**src/rtl/multicycle_control_pkg.sv**
```systemverilog
// Shared types and constants for the multi-cycle sequencer and its control decoder.
package multicycle_control_pkg;

  typedef enum logic [2:0] {
    S_IDLE   = 3'd0,
    S_FETCH  = 3'd1,
    S_DECODE = 3'd2,
    S_EXEC   = 3'd3,
    S_MEM    = 3'd4,
    S_WB     = 3'd5,
    S_HALT   = 3'd6
  } state_e;

  localparam logic [1:0] OP_ADD = 2'b00;
  localparam logic [1:0] OP_LW  = 2'b01;
  localparam logic [1:0] OP_SW  = 2'b10;
  localparam logic [1:0] OP_JMP = 2'b11;

  localparam int OP_MSB  = 7;
  localparam int OP_LSB  = 6;
  localparam int RS_MSB  = 5;
  localparam int RS_LSB  = 4;
  localparam int RT_MSB  = 3;
  localparam int RT_LSB  = 2;
  localparam int IMM_MSB = 1;
  localparam int IMM_LSB = 0;

  // jmp to itself: the only way a program can stop
  localparam logic [1:0] IMM_SELF = 2'b11;

  function automatic logic [1:0] opcode_of(input logic [7:0] ir);
    return ir[OP_MSB:OP_LSB];
  endfunction

  function automatic logic [1:0] imm_of(input logic [7:0] ir);
    return ir[IMM_MSB:IMM_LSB];
  endfunction

endpackage

```
**src/rtl/multicycle_control_decode.sv**
```systemverilog
// Combinational map from {state, opcode, imm} to the datapath select/enable lines.
module control_decode
  import multicycle_control_pkg::*;
(
  input  state_e     state_i,
  input  logic [1:0] op_i,
  input  logic [1:0] imm_i,
  output logic       branch_o,
  output logic       mem_read_o,
  output logic       mem_write_o,
  output logic       mem_to_reg_o,
  output logic       alu_op_o,
  output logic       alu_src_o,
  output logic       reg_write_o,
  output logic       reg_dst_o
);

  logic in_dp, is_ls;

  always_comb begin
    in_dp        = (state_i == S_EXEC) || (state_i == S_MEM) || (state_i == S_WB);
    is_ls        = (op_i == OP_LW) || (op_i == OP_SW);
    alu_op_o     = in_dp && (op_i != OP_JMP);
    alu_src_o    = in_dp && is_ls;
    branch_o     = (state_i == S_EXEC) && (op_i == OP_JMP) && (imm_i != IMM_SELF);
    mem_read_o   = (state_i == S_MEM) && (op_i == OP_LW);
    mem_write_o  = (state_i == S_MEM) && (op_i == OP_SW);
    reg_write_o  = (state_i == S_WB);
    reg_dst_o    = (state_i == S_WB) && (op_i == OP_ADD);
    mem_to_reg_o = (state_i == S_WB) && (op_i == OP_LW);
  end

endmodule

```
**src/rtl/multicycle_control.sv**
```systemverilog
// Multi-cycle sequencer: instruction fetch handshake, per-state datapath control,
// sticky loop/overflow flags and a retired-instruction counter.
module multicycle_control
  import multicycle_control_pkg::*;
#(
  parameter int RETIRE_W = 8
) (
  input  logic                clk,
  input  logic                reset,
  input  logic [7:0]          instruction,
  input  logic                instrValid,
  input  logic                memReady,
  input  logic                aluOverflow,
  output logic                instrReq,
  output logic [7:0]          irOut,
  output logic                sigPcInc,
  output logic                sigBranch,
  output logic                sigMemRead,
  output logic                sigMemWrite,
  output logic                sigMemtoReg,
  output logic                sigALUOp,
  output logic                sigALUSrc,
  output logic                sigRegWrite,
  output logic                sigRegDst,
  output logic [2:0]          state,
  output logic [RETIRE_W-1:0] retired,
  output logic [1:0]          flags
);

  state_e              state_q;
  logic [7:0]          ir_q;
  logic [RETIRE_W-1:0] retired_q;
  logic [1:0]          flags_q;
  logic [1:0]          op;

  assign op = opcode_of(ir_q);

  always_ff @(posedge clk or posedge reset) begin
    if (reset) begin
      state_q   <= S_IDLE;
      ir_q      <= 8'h00;
      retired_q <= '0;
      flags_q   <= 2'b00;
    end else begin
      case (state_q)
        S_IDLE:   state_q <= S_FETCH;
        S_FETCH: if (instrValid) begin
          ir_q    <= instruction;
          state_q <= S_DECODE;
        end
        S_DECODE: state_q <= S_EXEC;
        S_EXEC: begin
          case (op)
            OP_ADD: begin
              if (aluOverflow) flags_q[1] <= 1'b1;
              state_q <= S_WB;
            end
            OP_LW, OP_SW: state_q <= S_MEM;
            default: begin
              // a jmp retires in EXEC, including the self-loop that halts
              retired_q <= retired_q + 1'b1;
              if (imm_of(ir_q) == IMM_SELF) begin
                flags_q[0] <= 1'b1;
                state_q    <= S_HALT;
              end else begin
                state_q <= S_FETCH;
              end
            end
          endcase
        end
        S_MEM: if (memReady) begin
          if (op == OP_LW) begin
            state_q <= S_WB;
          end else begin
            retired_q <= retired_q + 1'b1;
            state_q   <= S_FETCH;
          end
        end
        S_WB: begin
          retired_q <= retired_q + 1'b1;
          state_q   <= S_FETCH;
        end
        S_HALT:   state_q <= S_HALT;
        default:  state_q <= S_IDLE;
      endcase
    end
  end

  control_decode u_decode (
    .state_i      (state_q),
    .op_i         (op),
    .imm_i        (imm_of(ir_q)),
    .branch_o     (sigBranch),
    .mem_read_o   (sigMemRead),
    .mem_write_o  (sigMemWrite),
    .mem_to_reg_o (sigMemtoReg),
    .alu_op_o     (sigALUOp),
    .alu_src_o    (sigALUSrc),
    .reg_write_o  (sigRegWrite),
    .reg_dst_o    (sigRegDst)
  );

  // PC steps on the same edge that captures IR, so the pulse is qualified by the handshake
  assign sigPcInc = (state_q == S_FETCH) && instrValid;
  assign instrReq = (state_q == S_FETCH);
  assign irOut    = ir_q;
  assign state    = state_q;
  assign retired  = retired_q;
  assign flags    = flags_q;

endmodule

```
**config.mk**
```make
export PLATFORM = ihp-sg13g2
export DESIGN_NAME = multicycle_control
export DESIGN_NICKNAME = d
export VERILOG_FILES = /design/src/rtl/multicycle_control_pkg.sv /design/src/rtl/multicycle_control_decode.sv /design/src/rtl/multicycle_control.sv
export SDC_FILE = /design/constraint.sdc
export NUM_CORES = 1
export LEC_CHECK = 0
export ABC_AREA = 1
export BUFFER_PORTS_ARGS = -buffer_cell sg13g2_buf_1
export CAP_MARGIN = 20
export CORE_UTILIZATION = 49
export DETAILED_ROUTE_END_ITERATION = 8
export PLACE_DENSITY = 0.85
export REMOVE_ABC_BUFFERS = 1
export SLEW_MARGIN = 30
export SYNTH_ARGS = -nofsm -noshare
export SYNTH_HDL_FRONTEND = slang
export SYNTH_SLANG_ARGS = --single-unit
```
**constraint.sdc**
```tcl
create_clock -name clk -period 1.4 [get_ports clk]
set_clock_uncertainty 0.2 [all_clocks]
set_input_delay 0.28 -clock clk [delete_from_list [all_inputs] [get_ports clk]]
set_output_delay 0.28 -clock clk [all_outputs]
set_load 0.02 [all_outputs]
```
==> key figures, run 1 <==
Critical path
  • Reg-to-Reg Start: state[2]
  • CP Class: reg2out
  • Crit. End Element: output pin
  • R2R Setup Slk: around 50 ps
  • R2r worst-path depth: 9
  • Critical Path Source Type: register
  • R2r endpoint: retired[5]
  • Worst EP required: just over 900 ps
  • Max FO, Critical Path: 4
  • CP Data Arrival Time: around 920 ps

Layout
  • Multi-input gate area: 791 sq um
  • Nets@finish: 196
  • Area Overhead vs Synth: 30.4%
  • Antenna diodes: 0
  • Share of layout cells above drive strength 1: 0.190
  • Filler Cell Count: about 190
  • Register area: 1040 sq um

Detailed routing
  • Final routed DRC violation total: 0
  • Post-DRT Antenna Nets: 0
  • DRT iter0 DRCs: between 60 and 70
  • First-pass DRT Iterations: 4
  • Via density: between 5 and 6
  • Via count: 1,002
  • Average wire per standard cell: between 20 and 25 microns
  • Routed wire length: about 4400 microns

Synth
  • Sequential area share after synthesis: 0.545
  • Post-synth cell types: 20
  • Synth area leader: dfrbpq_1
  • Share of the synthesized area in the top cell type: 0.545
  • Mapped Cells: 119
  • Top cells by area, synth: dfrbpq_1 (54%), nand2_1 (8.1%), nor2_1 (7.3%)
  • Seq cells post-synth: 21
  • Syn_area_per_cell: 15.9 sq um
  • Ys Warns: 1
  • Post-Syn Area: about 1900 sq um

Min path
  • Hold path startpoint: aluOverflow
  • Hold path endpoint: flags[1]
  • Hold Crit Depth: 3
  • Hold Path Class: in2reg

Placement
  • Port buffer count: 43
  • Placer Congestion: between 0.5 and 0.6
  • HPWL Detailed: about 3200 microns
  • Place WS: just over 70 ps

GRT
  • First-pass GRT wire length: 6030 microns
  • Largest net degree at the start of global routing: 9
  • Initial antenna violation count: 0
  • Gr ovfl total: 0
  • All-Layer GR Usage: 0.0604
  • Vias in the first global route: between 900 and 1k

Clocking
  • Hold-fix buffers, CTS: 0
  • Worst-Skew Late Latency: approximately 200 ps
  • Clock tree sinks: 21
  • Clock Tree Root: buf_2
  • Total CTS buffers: 5
  • Reg clk slew, reported paths: 70 ps
  • CTS tree: done
  • Worst-case clock buffer depth: 2
  • H-Tree Depth: 2

Floorplan
  • Core Region: 3720 sq um
  • Die H: approximately 97 microns
  • Die width: around 97 microns
  • I/O pins: 44
  • Tap Cells: 0
  • Full die area: ~9400 sq um
  • Initial core utilization: 0.508
  • Floorplan row count: 16

Timing
  • Period utilization: 0.997
  • Worst slew pin tran: around 210 ps
  • Max Slew Vio Count: 0
  • Setup-failing EPs final: 0
  • Tmin final: 1400 ps
  • RSZ-0062 raised after global routing: yes
  • Final hold violations: 0
  • Max-fanout violation count: 0
  • Max-Slew Margin vs Limit: 0.917
  • Final WS setup: 4.70 ps
  • Top achievable clock speed: ~0.72 GHz

Power and ir drop
  • Max IR drop VDD: roughly 0.007 V
  • Pwr Total: between 2 and 3 mW
  • Power per cell area: 1040 nW/um^2
  • Leakage Power: about 93 nW

Job
  • MaxCap Viol Count: 0

Run status
  • Status: finished, final reports clean
-- registers in the layout, summed over array words and instances (netlist names) --
| name | count |
|---|---|
| flags | 2 |
| retired | 8 |
| state | 3 |
| irOut | 8 |
-- worst max path at each step --
stage	from	end	slack, ps	depth (start not counted)
2_1_floorplan	state[0]	sigPcInc	-140	4
3_3_place_gp	state[0]	sigALUSrc	130	5
5_1_grt	state[1]	sigMemWrite	-90	5
4_1_cts	state[1]	sigRegDst	8	5
3_5_place_dp	state[0]	sigALUSrc	70	5
6_report	state[1]	sigMemWrite	5	5
-- metrics by stage --
stage,cell area (sq um),TNS (ps),instances,util,hold WS [ps]
floorplan,1880,-139,118,-,125
global placement,2240,0,167,0.603,72.6
detailed placement,2240,0,167,0.603,81.3
CTS,2330,0,176,0.627,43.8
global route,2460,-441,184,0.663,19.7
finish,2460,0,184,0.663,40.9
-- critical path, stage by stage (launching register included) --
cell      delay [ps]
dfrbpq_2         230
inv_4             40
nand2_2           70
nor2_2           120
and3_1           170
buf_8             90
-- where the power goes --
group          switching [mW]  internal [mW]
clock network           0.133         0.0778
registers               0.145           1.18
logic                   0.618          0.401
-- cells in the final DEF, fill, tap and decap left out, types with 2 or more instances in the layout --
cell      synthesis  layout
a21oi_1           2       2
and2_1            2       2
buf_1             0      47
buf_2             1      14
buf_8             0       2
dfrbpq_1         21      17
dfrbpq_2          0       4
inv_1            15      14
inv_2             0       3
inv_4             1       2
mux2_1            7       7
nand2_1          21      18
nand2_2           1       4
nand2b_1          3       3
nand3_1           5       5
nor2_1           19      16
nor2_2            0       3
nor2b_1           5       4
nor2b_2           1       2
o21ai_1           7       7
xnor2_1           2       2
xor2_1            2       2
-- metal layers --
| metal | track usage | up-vias | wire length (microns) | share of wire |
|---|---|---|---|---|
| Metal1 | - | 515 | - | - |
| Metal2 | 0.173 | 456 | 2520 | 0.58 |
| Metal3 | 0.0808 | 31 | 1670 | 0.38 |
| Metal4 | 0 | 0 | 186 | 0.042 |
| Metal5 | 0 | - | 0 | 0 |
-- timing repair --
item / CTS / global route
endpoints found under the hold margin: 0 / 0
gates resized for setup: 10 / 17
setup buffers: 1 / 8
gates cloned: 0 / 0
endpoints found under the setup margin: 9 / 14
pin swaps: 1 / 2
-- synthesized netlist by cell type --
cell      count
dfrbpq_1     21
nand2_1      21
nor2_1       19
inv_1        15
mux2_1        7
o21ai_1       7
nand3_1       5
nor2b_1       5
nand2b_1      3
a21oi_1       2
and2_1        2
nor3_1        2
xnor2_1       2
xor2_1        2
and3_1        1
buf_2         1
inv_4         1
nand2_2       1
nand4_1       1
nor2b_2       1
-- final cells by class --
cell class	count	share of cell area
flip-flops and latches	21	0.421
multi-input cells	81	0.321
repair buffers	58	0.191
inverters	16	0.0420
clock buffers	5	0.0184
clock inverters	3	0.00663
-- cell families after synthesis --
| kind of cell | Yosys count | share of synthesized area |
|---|---|---|
| flops | 21 | 0.545 |
| mux | 7 | 0.0672 |
| buf+inv | 17 | 0.0538 |
| xor+xnor | 4 | 0.0307 |
| simple gates | 61 | 0.260 |
| compound gates | 9 | 0.0432 |
Note: power is estimated with default switching activity, not from simulation.
==> run 2: changes to the inputs <==
--- a/config.mk
+++ b/config.mk
@@ -12,6 +12,7 @@
 export DETAILED_ROUTE_END_ITERATION = 8
 export PLACE_DENSITY = 0.85
 export REMOVE_ABC_BUFFERS = 1
+export SETUP_SLACK_MARGIN = 0.4
 export SLEW_MARGIN = 30
 export SYNTH_ARGS = -nofsm -noshare
 export SYNTH_HDL_FRONTEND = slang
==> run 2 against run 1 <==
  * The run now ends with setup timing unresolved
  * Final area grew 38%
  * Routed wire length grew 52%
  * Worst hold slack gained 15 ps
  * Sequential share of layout area shrank 11 points
  * Power grew 39%
  * Worst setup slack lost 110 ps
  * Clock-buffer cell count is the same
  * Via count grew 41%
  * Flip-flop and latch count is the same
  * Largest power group is now combinational logic
==> key figures, run 2 (synthesis gave the netlist of run 1 again) <==
Detailed routing
  • Metal2 Wirelength: 3390 microns (+34%)
  • Average wire per standard cell: 28.7 microns (+20%)
  • Metal3 wire len: 2400 microns (+44%)
  • Via density: 6.09 (+12%)
  • Post-DRT Antenna Nets: 0 (unchanged)
  • Final routed DRC violation total: 0 (unchanged)
  • Via count: 1,413 (+41%)
  • WL Metal4: 841 microns (+350%)
  • First-pass DRT Iterations: 4 (unchanged)
  • Routed wire length: 6650 microns (+52%)
  • DRT iter0 DRCs: 153 (+130%)

Placement
  • Port buffer count: 43 (unchanged)
  • Place WS: 70.4 ps (unchanged)
  • Placed Cells: 167 (unchanged)
  • HPWL Detailed: 3240 microns (unchanged)
  • Placed inst area: 2240 sq um (unchanged)
  • Placer Congestion: 0.552 (unchanged)

Timing
  • Setup_tns: -1090 ps (-1090 ps)
  • Final WS setup: -109 ps (-114 ps)
  • Max-fanout violation count: 0 (unchanged)
  • Setup-failing EPs final: 17 (+17)
  • Top achievable clock speed: 0.663 GHz (-7.5%)
  • Tmin final: 1510 ps (+114 ps)
  • Max-Slew Margin vs Limit: 0.905 (-0.0114)
  • RSZ-0062 raised after global routing: yes
  • Worst slew pin tran: 237 ps (+28.6 ps)
  • WHS: 55.4 ps (+14.5 ps)
  • Max Slew Vio Count: 0 (unchanged)
  • Final hold violations: 0 (unchanged)
  • Period utilization: 1.08 (+0.0811)

Critical path
  • Max FO, Critical Path: 3 (-1)
  • R2r endpoint: retired[5]
  • CP Data Arrival Time: 1030 ps (+110 ps)
  • CP Class: reg2out
  • Reg-to-Reg Start: state[2]
  • Critical Path Source Type: register
  • R2r worst-path depth: 9 (unchanged)
  • Worst EP required: 920 ps (about the same)
  • Crit. End Element: output pin
  • R2R Setup Slk: -100 ps (-150 ps)

Clocking
  • Clock Tree Root: buf_2
  • CTS tree: done
  • Worst-Skew Late Latency: 210 ps (about the same)
  • Total CTS buffers: 5 (unchanged)
  • Worst-case clock buffer depth: 2 (unchanged)
  • H-Tree Depth: 2 (unchanged)
  • Clock tree sinks: 21 (unchanged)
  • Reg clk slew, reported paths: 70 ps (about the same)
  • Hold-fix buffers, CTS: 0 (unchanged)

Power and ir drop
  • Pwr Total: 3.55 mW (+39%)
  • Leakage Power: 67.3 nW (-27%)
  • Power per cell area: 1050 nW/um^2 (+1.2%)
  • Max IR drop VDD: 0.0112 V (+57%)

Layout
  • Antenna diodes: 0 (unchanged)
  • Most frequent cells in the layout: buf_1 (54), buf_8 (29), buf_2 (26)
  • Area Overhead vs Synth: 79.5%
  • Nets@finish: 244 (+24%)
  • Share of layout cells above drive strength 1: 0.453 (+0.262)
  • Commonest non-fill, non-tap cell in the layout: buf_1
  • Design Area, Final: 3390 sq um (+38%)
  • Util after Layout: 0.913 (+0.250)
  • Non-filler cells, final: 232 (+26%)

Floorplan
  • I/O pins: 44 (unchanged)
  • Floorplan row count: 16 (unchanged)
  • Core Region: 3720 sq um (unchanged)
  • Tap Cells: 0 (unchanged)
  • Full die area: 9430 sq um (unchanged)
  • Die width: 97.1 microns (unchanged)
  • Die H: 97.1 microns (unchanged)
  • Initial core utilization: 0.508 (unchanged)

Run status
  • Status: complete, but fails checks
  • Failing checks: setup timing

GRT
  • Gr ovfl total: 0 (unchanged)
  • Vias in the first global route: 1,149 (+26%)
  • All-Layer GR Usage: 0.0810 (+0.0206)
  • Largest net degree at the start of global routing: 9 (unchanged)
  • Initial antenna violation count: 0 (unchanged)
  • First-pass GRT wire length: 7950 microns (+32%)

Min path
  • Hold path endpoint: irOut[6]
  • Hold Crit Depth: 3 (unchanged)
  • Hold path startpoint: instruction[6]
  • Hold Path Class: in2reg

Job
  • MaxCap Viol Count: 0 (unchanged)
run 2: changes by cell type in the layout (fill, tap and decap cells not counted), moves of 2 or more:
cell | previous run | this run
dfrbpq_1 | 17 | 2
nor2_1 | 16 | 14
nand2_1 | 18 | 10
buf_2 | 14 | 26
nor2_2 | 3 | 5
dfrbpq_2 | 4 | 19
inv_2 | 3 | 6
nand2_2 | 4 | 12
inv_1 | 14 | 11
buf_1 | 47 | 54
buf_8 | 2 | 29
run 2: cell type report:
| class | count | area [sq um] |
|---|---|---|
| Clock inverter | 3 | 16.3 |
| Clock buffer | 5 | 45.4 |
| Fill cell | 83 | 325 |
| Inverter | 16 | 109 |
| Sequential cell | 21 | 1060 |
| Multi-Input combinational cell | 81 | 831 |
| Timing Repair Buffer | 106 | 1330 |
run 2: how the worst max path moves through the flow:
stage | startpoint | to | slack (ps) | cells past startpoint
floorplan | state[0] | sigPcInc | -140 | 4
global placement | state[0] | sigALUSrc | 130 | 5
detailed placement | state[0] | sigALUSrc | 70 | 5
CTS | state[2] | sigALUSrc | 30 | 6
global route | state[2] | retired[5] | -210 | 9
finish | state[2] | sigMemtoReg | -110 | 6
run 2: per-layer routing:
| metal | GRT usage | part of all wire |
|---|---|---|
| Metal5 | 0 | 0.0021 |
| Metal4 | 0.0122 | 0.13 |
| Metal3 | 0.102 | 0.36 |
| Metal2 | 0.229 | 0.51 |
run 2: power breakdown:
part           internal (mW)  switching [mW]  total, mW
clock                 0.0779           0.140      0.218
combinational           1.09           0.865       1.96
sequential              1.21           0.169       1.38
run 2: critical path, cell delays in order, from the launching register on:
cell,delay [ps]
dfrbpq_2,230
buf_2,90
nand2_2,70
buf_2,100
nor2b_2,90
and2_1,120
buf_2,110
run 2: repair_timing:
item / in CTS / in global routing
endpoints found under the hold margin: 0 / 0
endpoints found under the setup margin: 52 / 52
resized for setup: 85 / 41
pin swaps: 5 / 7
setup buffers: 32 / 25
==> run 3: changes to the inputs <==
--- a/config.mk
+++ b/config.mk
@@ -5,7 +5,7 @@
 export SDC_FILE = /design/constraint.sdc
 export NUM_CORES = 1
 export LEC_CHECK = 0
-export ABC_AREA = 1
+export ABC_AREA = 0
 export BUFFER_PORTS_ARGS = -buffer_cell sg13g2_buf_1
 export CAP_MARGIN = 20
 export CORE_UTILIZATION = 49
==> run 3 against run 2 <==
  * The flow still finishes with violations (setup timing)
  * Core utilization decreased by 2.3 points
  * Final area shrank 1.0%
  * Highest routed layer is now Metal4
  * Worst hold slack lost 2.9 ps
  * Cell count is 13% lower
==> key figures, run 3 <==
Synth
  • Share of the synthesized area in the top cell type: 0.533 (-0.0117)
  • Main synth FF type: dfrbpq_1
  • Post-synth cell types: 23 (+15%)
  • Sequential area share after synthesis: 0.533 (-0.0117)
  • Synth area leader: dfrbpq_1
  • Syn_area_per_cell: 18.7 sq um (+18%)
  • Mapped Cells: 103 (-13%)
  • Top-count cell post-synth: dfrbpq_1
  • Ys Warns: 1 (unchanged)
  • Top post-synthesis cells by count: dfrbpq_1 (21), nor2_1 (9), nand2b_1 (8)
  • Top cells by area, synth: dfrbpq_1 (53%), mux2_1 (6.6%), xnor2_1 (5.3%)
  • Post-Syn Area: 1930 sq um (+2.2%)
  • Seq cells post-synth: 21 (unchanged)

Critical path
  • CP Class: reg2out
  • Crit. End Element: output pin
  • Critical Path Source Type: register
  • CP max stage delay: 210 ps (-20 ps)
  • Reg-to-Reg Start: state[0]
  • CP Data Arrival Time: 1030 ps (about the same)
  • Worst path buffer plus inverter count: 1 (-2)
  • R2R Setup Slk: 20 ps (+120 ps)
  • Max FO, Critical Path: 5 (+2)
  • Most used cell, CP: nor2b_2
  • Slowest stage cell, crit path: dfrbpq_2
  • Crit path launch: state[0]
  • Last element of the critical path: sigALUSrc
  • R2r endpoint: irOut[3]
  • Top delay family on crit path: simple AND/OR/NAND/NOR gates
  • Critical path depth: 5 (-1)
  • Worst EP required: 920 ps (about the same)
  • Critical path, cell by cell: nor2b_2 -> nand2_2 -> a22oi_1 -> nor2b_2 -> buf_2
  • R2r worst-path depth: 7 (-2)

Power and ir drop
  • Part of the power in registers: 0.382 (-0.006)
  • Max IR drop VDD: 0.00757 V (-32%)
  • Leakage Power: 72.3 nW (+7.4%)
  • Switching power total: 1.08 mW (-8.2%)
  • Combinational Power Share: 0.558 (+0.007)
  • Sw frac: 0.303 (-0.0270)
  • P_int: 2.47 mW (+4.0%)
  • Pwr Total: 3.55 mW (about the same)
  • Clock share of power: 0.060 (about the same)
  • Power per cell area: 1060 nW/um^2 (+1.0%)

GRT
  • Gr ovfl total: 0 (unchanged)
  • All-Layer GR Usage: 0.0720 (-0.00902)
  • First-pass GRT wire length: 7170 microns (-9.8%)
  • Vias in the first global route: 1,067 (-7.1%)
  • Initial antenna violation count: 0 (unchanged)
  • Largest net degree at the start of global routing: 9 (unchanged)

Placement
  • Port buffer count: 43 (unchanged)
  • Placer Congestion: 0.556 (+0.78%)
  • Place WS: 52.7 ps (-17.7 ps)
  • Placed Cells: 151 (-9.6%)
  • Placed inst area: 2220 sq um (-1.1%)
  • HPWL Detailed: 3120 microns (-3.6%)

Clocking
  • Reg clk slew, reported paths: 70 ps (about the same)
  • CTS tree: done
  • Hold-fix buffers, CTS: 0 (unchanged)
  • Worst-case clock buffer depth: 2 (unchanged)
  • Clock tree sinks: 21 (unchanged)
  • Total CTS buffers: 5 (unchanged)
  • Worst-Skew Late Latency: 210 ps (about the same)
  • H-Tree Depth: 2 (unchanged)
  • Clock Tree Root: buf_2

Detailed routing
  • Routed wire length: 5700 microns (-14%)
  • DRT iter0 DRCs: 86 (-44%)
  • Via density: 5.80 (-4.8%)
  • First-pass DRT Iterations: 4 (unchanged)
  • Via count: 1,171 (-17%)
  • Final routed DRC violation total: 0 (unchanged)
  • Post-DRT Antenna Nets: 0 (unchanged)
  • Average wire per standard cell: 28.2 microns (-1.6%)

Timing
  • Final WS setup: -107 ps (+1.41 ps)
  • Max-fanout violation count: 0 (unchanged)
  • Tmin final: 1510 ps (-1.40 ps)
  • Period utilization: 1.08 (about the same)
  • RSZ-0062 raised after global routing: yes
  • Top achievable clock speed: 0.663 GHz (about the same)
  • Max-Slew Margin vs Limit: 0.906 (about the same)
  • Setup-failing EPs final: 9 (-8)
  • Worst slew pin tran: 235 ps (-2.20 ps)
  • Final hold violations: 0 (unchanged)
  • Max Slew Vio Count: 0 (unchanged)

Layout
  • Design Area, Final: 3360 sq um (-1.0%)
  • Most frequent cells in the layout: buf_1 (45), buf_8 (29), buf_2 (21)
  • Filler Cell Count: 103 (+24%)
  • Share of layout cells above drive strength 1: 0.455 (+0.00286)
  • Non-filler cells, final: 202 (-13%)
  • Util after Layout: 0.889 (-0.0232)
  • Commonest non-fill, non-tap cell in the layout: buf_1
  • Area Overhead vs Synth: 73.9%
  • Nets@finish: 214 (-12%)
  • Antenna diodes: 0 (unchanged)

Floorplan
  • Initial core utilization: 0.512 (+0.00324)
  • I/O pins: 44 (unchanged)
  • Die H: 97.8 microns (+0.71%)
  • Tap Cells: 0 (unchanged)
  • Core Region: 3770 sq um (+1.6%)
  • Full die area: 9560 sq um (+1.4%)
  • Die width: 97.8 microns (+0.71%)
  • Floorplan row count: 16 (unchanged)

Run status
  • Failing checks: setup timing
  • Status: complete, but fails checks

Job
  • MaxCap Viol Count: 0 (unchanged)

Min path
  • Hold Path Class: in2reg
  • Hold Crit Depth: 3 (unchanged)
[run 3: per-layer routing]
metal	routed length, microns	vias to the layer above	track usage
Metal1	-	561	-
Metal2	3240	554	0.200
Metal3	2130	56	0.0983
Metal4	322	0	0.00419
Metal5	0	-	0
[run 3: how the worst min path moves through the flow]
stage                     slack (ps)            from    endpoint
after floorplan                  120      retired[7]  retired[7]
after global placement            70      retired[7]  retired[7]
after detailed placement          60      retired[7]  retired[7]
after CTS                         30  instruction[7]    irOut[7]
after global routing              30  instruction[7]    irOut[7]
final                             50  instruction[7]    irOut[7]
[run 3: power groups by stage]
stage / Sequential [mW] / Combinational (mW) / Clock (mW)
after floorplan: 1.44 / 0.423 / 0
after global placement: 1.29 / 0.856 / 0
after detailed placement: 1.31 / 0.876 / 0
after CTS: 1.31 / 1.41 / 0.215
after global routing: 1.38 / 2.09 / 0.241
final: 1.36 / 1.98 / 0.213
[run 3: metrics by stage]
stage / hold WS [ps] / setup TNS [ps]
5_1_grt: 31.0 / -1570
6_report: 52.5 / -523
2_1_floorplan: 116 / -911
3_5_place_dp: 64.6 / 0
3_3_place_gp: 67.0 / 0
4_1_cts: 30.4 / -124
[run 3: kinds of logic (layout without fill, tap and decap cells)]
group,Yosys count,in the layout,synth area share
buf+inv,9,108,0.0630
mux,7,7,0.0658
compound gates,11,11,0.0601
flops,21,21,0.533
simple gates,47,47,0.218
xor+xnor,8,8,0.0602
[run 3: final cells by class]
cell class | instances | area, sq um | area share
inverter | 5 | 29.0 | 0.00865
sequential | 21 | 1070 | 0.317
timing repair buffer | 95 | 1350 | 0.403
clock inverter | 3 | 16.3 | 0.00486
clock buffer | 5 | 45.4 | 0.0135
multi-input combinational | 73 | 849 | 0.253
[run 3: timing repair]
action / CTS / global route
endpoints found under the setup margin: 51 / 52
pin swaps: 10 / 7
resized for setup: 75 / 43
setup buffers: 22 / 21
[run 3: worst reg2reg max path, stage by stage, from the launching register on]
cell and delay (ps):
dfrbpq_2 210, nor2b_2 160, nor2b_2 160, and2_2 150, buf_8 80, buf_16 70
buf_16 70, mux2_1 160
